## src/rtl/alu_64.sv

```systemverilog
// Registered 64-bit integer ALU: pass-B, add, sub, and, or, xor with N/Z/V/C flags.
// Optional: define ALU_SHIFT_EN to make cntrl=111 a logical left shift; otherwise 111 yields 0.
module alu_64 #(
    parameter int unsigned WIDTH = 64
) (
    input  logic             clk,
    input  logic             reset,
    input  logic [WIDTH-1:0] A,
    input  logic [WIDTH-1:0] B,
    input  logic [2:0]       cntrl,
    output logic [WIDTH-1:0] result,
    output logic             negative,
    output logic             zero,
    output logic             overflow,
    output logic             carry_out
);

    localparam int unsigned ShW = $clog2(WIDTH);

    localparam logic [2:0] OpPass = 3'b000;
    localparam logic [2:0] OpZero = 3'b001;
    localparam logic [2:0] OpAdd  = 3'b010;
    localparam logic [2:0] OpSub  = 3'b011;
    localparam logic [2:0] OpAnd  = 3'b100;
    localparam logic [2:0] OpOr   = 3'b101;
    localparam logic [2:0] OpXor  = 3'b110;
    localparam logic [2:0] OpShl  = 3'b111;

    logic             is_sub;
    logic [WIDTH-1:0] b_opnd;
    logic [WIDTH:0]   sum_ext;
    logic             carry_msb_in;
    logic             add_v;
    logic             add_c;

    logic [WIDTH-1:0] result_d;
    logic             negative_d;
    logic             zero_d;
    logic             overflow_d;
    logic             carry_out_d;

    // SUB shares the adder as A + ~B + 1; carry out then means "no borrow".
    assign is_sub       = (cntrl == OpSub);
    assign b_opnd       = is_sub ? ~B : B;
    assign sum_ext      = {1'b0, A} + {1'b0, b_opnd} + {{WIDTH{1'b0}}, is_sub};
    assign carry_msb_in = sum_ext[WIDTH-1] ^ A[WIDTH-1] ^ b_opnd[WIDTH-1];
    assign add_c        = sum_ext[WIDTH];
    assign add_v        = carry_msb_in ^ add_c;

    always_comb begin
        result_d    = '0;
        overflow_d  = 1'b0;
        carry_out_d = 1'b0;
        unique case (cntrl)
            OpPass: result_d = B;
            OpZero: result_d = '0;
            OpAdd, OpSub: begin
                result_d    = sum_ext[WIDTH-1:0];
                overflow_d  = add_v;
                carry_out_d = add_c;
            end
            OpAnd:  result_d = A & B;
            OpOr:   result_d = A | B;
            OpXor:  result_d = A ^ B;
            OpShl: begin
`ifdef ALU_SHIFT_EN
                result_d = A << B[ShW-1:0];
`else
                result_d = '0;
`endif
            end
        endcase
        negative_d = result_d[WIDTH-1];
        zero_d     = ~|result_d;
    end

    always_ff @(posedge clk or posedge reset) begin
        if (reset) begin
            result    <= '0;
            negative  <= 1'b0;
            zero      <= 1'b0;
            overflow  <= 1'b0;
            carry_out <= 1'b0;
        end else begin
            result    <= result_d;
            negative  <= negative_d;
            zero      <= zero_d;
            overflow  <= overflow_d;
            carry_out <= carry_out_d;
        end
    end

endmodule

```

## config.mk

```make
export PLATFORM = ihp-sg13g2
export DESIGN_NAME = alu_64
export DESIGN_NICKNAME = d
export VERILOG_FILES = /design/src/rtl/alu_64.sv
export SDC_FILE = /design/constraint.sdc
export NUM_CORES = 1
export LEC_CHECK = 0
export BUFFER_PORTS_ARGS = -buffer_cell sg13g2_buf_4
export CAP_MARGIN = 20
export CORE_ASPECT_RATIO = 1.25
export CORE_MARGIN = 20
export CORE_UTILIZATION = 51
export CTS_BUF_LIST = sg13g2_buf_4
export CTS_CLUSTER_SIZE = 8
export DETAILED_ROUTE_END_ITERATION = 16
export PLACE_DENSITY_LB_ADDON = 0.05
export SYNTH_ARGS = -nofsm -noshare
export SYNTH_HDL_FRONTEND = slang
export SYNTH_SLANG_ARGS = --single-unit
export TNS_END_PERCENT = 5
```

## constraint.sdc

```tcl
create_clock -name clk -period 7.1 [get_ports clk]
set_input_delay 0.355 -clock clk [delete_from_list [all_inputs] [get_ports clk]]
set_output_delay 0.355 -clock clk [all_outputs]
set_load 0.02 [all_outputs]
```

==> run metrics, run 1 <==
status=complete, but fails checks; failing checks=fanout limit; Critical Path End=zero$_DFF_PP0_; HP Class=input port to flop; die height=316 um; cell family with most CP delay=buffers and inverters; wl on Metal2=around 45000 um; total clock sinks=between 60 and 70; CP max stage delay=0.42 ns; Cells after Synth=roughly 2900; Crit Path Class=input port to flop; most frequent CP cell=buf_1; Synth Cell Area=roughly 0.031 sq mm; Seq/Total Area, Yosys=0.106; vias in the first global route=approximately 20000; Slew HR=0.715; yosys warns=1; static leakage=~1800 nW; DR vias=roughly 21000; Final Hold Fails=0; Core Region=~0.060 sq mm; cts repair resizes=0; fmax=about 0.19 GHz; Req. time, crit path=approximately 7.3 ns; largest net degree at the start of global routing=17; Worst path depth=29; CTS Hold Bufs=0; n_taps=0; diodes inserted=0; Setup crit end kind=flop; CTS buffer count=17; max_cap viols=0; initial antenna violation count=0; synthesized net count=between 3000 and 4000; commonest non-fill, non-tap cell in the layout=o21ai_1; Die W=about 260 um; VDD IR max=roughly 1.2 mV; DRT Pass-1 Iters=5; Hold WS=roughly 0.34 ns; Total Neg Setup Slack=0 ns; Core Util, Final=0.546; RSZ-0062 raised after global routing=no; post-layout minimum cycle time=5.15 ns; H-tree Lvls=4; Tcrit/Tclk final=0.725; Worst-path clk slew=0.05 ns; DRT iter0 DRCs=~1900; first-pass GRT wire length=~140000 um; Worst Setup SP=cntrl[2]; WL per Instance=between 20 and 30 um; final wirelength=around 90000 um; Synth Flop Type=dfrbpq_1; max-fanout violation count=1; GRT Util Overall=0.140; Antenna Violating Nets Remaining=0; num ports=around 200; Metal3 wire length=37500 um; Worst-Margin Slew=between 0.7 and 0.8 ns; Clock Tree Buf Depth=2; Placed Cells=around 3000; Metal4 wire length=between 7000 and 8000 um; most frequent cells in the layout=o21ai_1, buf_1, a21oi_1; multi-input logic area=between 0.02 and 0.025 sq mm; initial core utilization=0.517; Syn Area/Cell=approximately 11 sq um; # DRC=0; Final #Nets=3184; PwrDens=a little over 50 mW/mm^2; area grow syn2layout=5.66%; Filler Cell Count=between 3000 and 4000; WP buf/inv=11; Final setup viols=0; grt total ovfl=0; non-filler cells, final=~3000; number of distinct library cells after synthesis=38; routability cong.=roughly 0.53; Setup Fix Bufs, Post-CTS=0; register area=between 0.003 and 0.004 sq mm; routed vias/inst=between 6 and 7; Final Max Tran Viols=0; Synth Register Bits=67; die area=0.0822 sq mm; CP max-delay cell=a221oi_1; peak fanout along the critical path=8; Setup crit start kind=input port; CTS Root Cell=buf_4; CP arrival=5.33 ns; CTS tree=done; port bufs=200; Detail Placement HPWL=roughly 74000 um; # rows=72; share of cells above drive strength 1=0.0816
cells in the mapped netlist (40+ instances only):
master	instances	area, sq um
a21o_1	70	889
a21oi_1	292	2650
a221oi_1	128	1860
a22oi_1	76	824
and2_1	74	671
buf_1	298	2160
buf_2	77	699
dfrbpq_1	67	3280
inv_1	119	648
mux2_1	54	980
nand2_1	240	1740
nand2b_1	104	943
nand3_1	111	1010
nor2_1	257	1870
nor2b_1	73	662
nor3_1	90	816
o21ai_1	391	3550
or2_1	59	535
xnor2_1	105	1520
xor2_1	40	581
flip-flops by register name, indices dropped and copies added (netlist names):
register and count:
carry_out 1, overflow 1, negative 1, zero 1, result 63
logic make-up (layout without fill, tap and decap cells):
kind of cell,Yosys count,after routing,synth area share
compound gates,968,968,0.320
mux,56,56,0.0335
flops,67,67,0.106
simple gates,1166,1166,0.332
xor+xnor,145,145,0.0679
buf+inv,538,660,0.141
routing by layer:
metal,up-vias,GRT usage,share of wire
Metal4,16,0.0115,0.086
Metal3,1015,0.206,0.42
Metal5,-,0,0.00095
Metal1,10466,-,-
Metal2,9919,0.363,0.50
final cells by class:
| type | count | area share |
|---|---|---|
| Multi-Input combinational cell | 2335 | 0.713 |
| Timing Repair Buffer | 511 | 0.158 |
| Sequential cell | 67 | 0.100 |
| Inverter | 119 | 0.0198 |
| Clock buffer | 17 | 0.00753 |
| Clock inverter | 13 | 0.00216 |
worst min-delay path by stage:
stage,start,to,slack (ns),cells after the start
2_1_floorplan,carry_out$_DFF_PP0_,carry_out,0.55,0
3_3_place_gp,result[35]$_DFF_PP0_,result[35],0.59,1
3_5_place_dp,result[49]$_DFF_PP0_,result[49],0.59,1
4_1_cts,B[4],result[4]$_DFF_PP0_,0.31,4
5_1_grt,A[63],overflow$_DFF_PP0_,0.29,3
6_report,A[63],overflow$_DFF_PP0_,0.34,3
metrics by stage:
step	instance area, sq um	power [mW]	setup WS [ns]
4_1_cts	32800	1.68	2.10
2_1_floorplan	31000	1.23	3.71
6_report	32800	1.68	1.95
3_5_place_dp	32400	1.47	1.76
5_1_grt	32800	1.80	1.66
3_3_place_gp	32400	1.46	1.96
report_power, final:
group,switching (mW),total (mW),internal (mW)
Clock,0.109,0.203,0.0927
Sequential,0.0114,0.577,0.566
Combinational,0.550,0.902,0.352
Total,0.670,1.68,1.01
Power figures use the tool's default switching activity.
==> run 2: changes to the inputs <==
- clock period: 7.1 -> 4.4 ns (I/O delays scaled with it)
==> run metrics, run 2 (synthesis results as in run 1) <==
Largest register FFs=63 (unchanged); Detail Placement HPWL=77400 um (was 74200 um); Core Util, Final=0.551 (was 0.546); Final #Nets=3215 (was 3184); CTS Root Cell=buf_4 (unchanged); n_taps=0 (unchanged); grt Metal3 use=0.205 (was 0.206); Most Used Layer, Global Route=Metal2 (unchanged); VDD IR max=2.66 mV (was 1.17 mV); Core Region=0.0600 sq mm (unchanged); die area=0.0822 sq mm (unchanged); Setup crit end kind=flop (unchanged); peak fanout along the critical path=8 (unchanged); WL per Instance=29.9 um (was 29.3 um); failing checks=fanout limit (unchanged); Crit Path Class=input port to flop (unchanged); HP Class=input port to flop (unchanged); CTS tree=done (unchanged); Final Hold Fails=0 (unchanged); # rows=72 (unchanged); CP max stage delay=0.30 ns (was 0.42 ns); # DRC=0 (unchanged); fmax=approximately 0.24 GHz; Clock Tree Buf Depth=2 (unchanged); area grow syn2layout=6.59% (was 5.66%); routability cong.=0.563 (was 0.531); Cell Chain, Critical Path=buf_4 -> nand3b_1 -> buf_4 -> buf_2 -> buf_1 -> mux2_1 -> nand4_1 -> nor4_2 -> nand2_1 -> o21ai_1 -> buf_1 -> buf_1 -> xnor2_1 -> a21oi_1 -> o21ai_1 -> a21o_1 -> nand4_1 -> or4_1 -> or4_1 -> nor4_1 -> and4_1 -> and4_1 -> nand4_1 -> nor4_2; DR vias=21988 (was 21416); initial core utilization=0.517 (unchanged); Antenna Violating Nets Remaining=0 (unchanged); DP Worst Slack=-0.115 ns (was 1.76 ns); GRT Util Overall=0.144 (was 0.140); diodes inserted=0 (unchanged); DRT Pass-1 Iters=5 (unchanged); Worst-Margin Slew=0.543 ns (was 0.715 ns); Final Max Tran Viols=0 (unchanged); final wirelength=92600 um (was 89800 um); num ports=201 (unchanged); largest net degree at the start of global routing=17 (unchanged); static leakage=1790 nW (was 1820 nW); CP max-delay cell=o21ai_1 (was a221oi_1); Req. time, crit path=4.58 ns (was 7.28 ns); max_cap viols=0 (unchanged); CP arrival=4.34 ns (was 5.33 ns); total clock sinks=67 (unchanged); post-layout minimum cycle time=4.16 ns; grt total ovfl=0 (unchanged); port bufs=200 (unchanged); routed vias/inst=7.11 (was 6.99); Metal2 usage=0.375 (was 0.363); Metal4 Use GR=0.0192 (was 0.0115); Worst Setup SP=cntrl[1] (was cntrl[2]); share of cells above drive strength 1=0.0854 (was 0.0816); first-pass GRT wire length=140000 um (was 137000 um); PwrDens=83.2 mW/mm^2 (was 51.3 mW/mm^2); CTS buffer count=17 (unchanged); vias in the first global route=20047 (was 19758); Min-Delay Path Depth=3 (unchanged); status=complete, but fails checks (unchanged); non-filler cells, final=3093 (was 3062); DRT iter0 DRCs=1920 (was 1874); Slew HR=0.783 (was 0.715); Worst Slack Setup Final=0.245 ns (was 1.95 ns); Tot Pwr=2.75 mW (was 1.68 mW); RSZ-0062 raised after global routing=no (unchanged); Setup crit start kind=input port (unchanged); max-fanout violation count=1 (unchanged); most frequent cells in the layout=o21ai_1, buf_1, a21oi_1 (unchanged); Filler Cell Count=3771 (was 3751); Reg with most FFs=result (unchanged); Placed Cells=3059 (was 3032); H-tree Lvls=4 (unchanged); Die W=261 um (unchanged); die height=316 um (unchanged); commonest non-fill, non-tap cell in the layout=o21ai_1 (unchanged); Tcrit/Tclk final=0.944; initial antenna violation count=0 (unchanged); Worst-path clk slew=0.04 ns (was 0.05 ns); Final setup viols=0 (unchanged); Critical Path End=zero$_DFF_PP0_ (unchanged)
==> run 2: final cells by class <==
cell class	instances	area (sq um)	area share
Sequential cell	67	3280	0.0993
Clock inverter	13	70.8	0.00214
Timing Repair Buffer	542	5450	0.165
Multi-Input combinational cell	2335	23400	0.707
Clock buffer	17	247	0.00747
Inverter	119	648	0.0196
==> run 2: metrics by stage <==
stage	instance area [sq um]	hold slack, ns	TNS (ns)
after global placement	32700	0.453	-0.0885
after CTS	33000	0.158	0
after detailed placement	32700	0.453	-0.115
final	33100	0.194	0
after floorplan	31000	0.412	0
after global routing	33100	0.159	0
==> run 2: critical path: cells and delay by family <==
family	cells	cell delay, ns
AND/OR/NAND/NOR	12	2.32
buffers and inverters	6	0.90
AO/OA/AOI/OAI	4	0.63
multiplexers	1	0.13
XOR/XNOR	1	0.12
==> run 2: how the worst min path moves through the flow <==
stage / slack (ns) / start / to
4_1_cts: 0.16 / A[63] / overflow$_DFF_PP0_
6_report: 0.19 / A[63] / overflow$_DFF_PP0_
3_5_place_dp: 0.45 / result[46]$_DFF_PP0_ / result[46]
2_1_floorplan: 0.41 / carry_out$_DFF_PP0_ / carry_out
5_1_grt: 0.16 / B[4] / result[4]$_DFF_PP0_
3_3_place_gp: 0.45 / result[36]$_DFF_PP0_ / result[36]
==> run 2: routing by layer <==
layer | vias up | wire, um
Metal5 | - | 213
Metal4 | 21 | 10200
Metal3 | 1302 | 37200
Metal2 | 10131 | 44900
Metal1 | 10534 | -
==> run 2: repair_timing <==
action                                  in CTS  in global routing
hold endpoints to repair                     0                  0
endpoints found under the setup margin       0                  1
resized for setup                            0                  0
setup buffers                                0                  4
hold buffers                                 0                  0
==> run 2: power breakdown <==
part           total [mW]  internal (mW)  switching, mW
clock network       0.337          0.150          0.186
registers           0.932          0.913         0.0193
logic                1.48          0.576          0.903
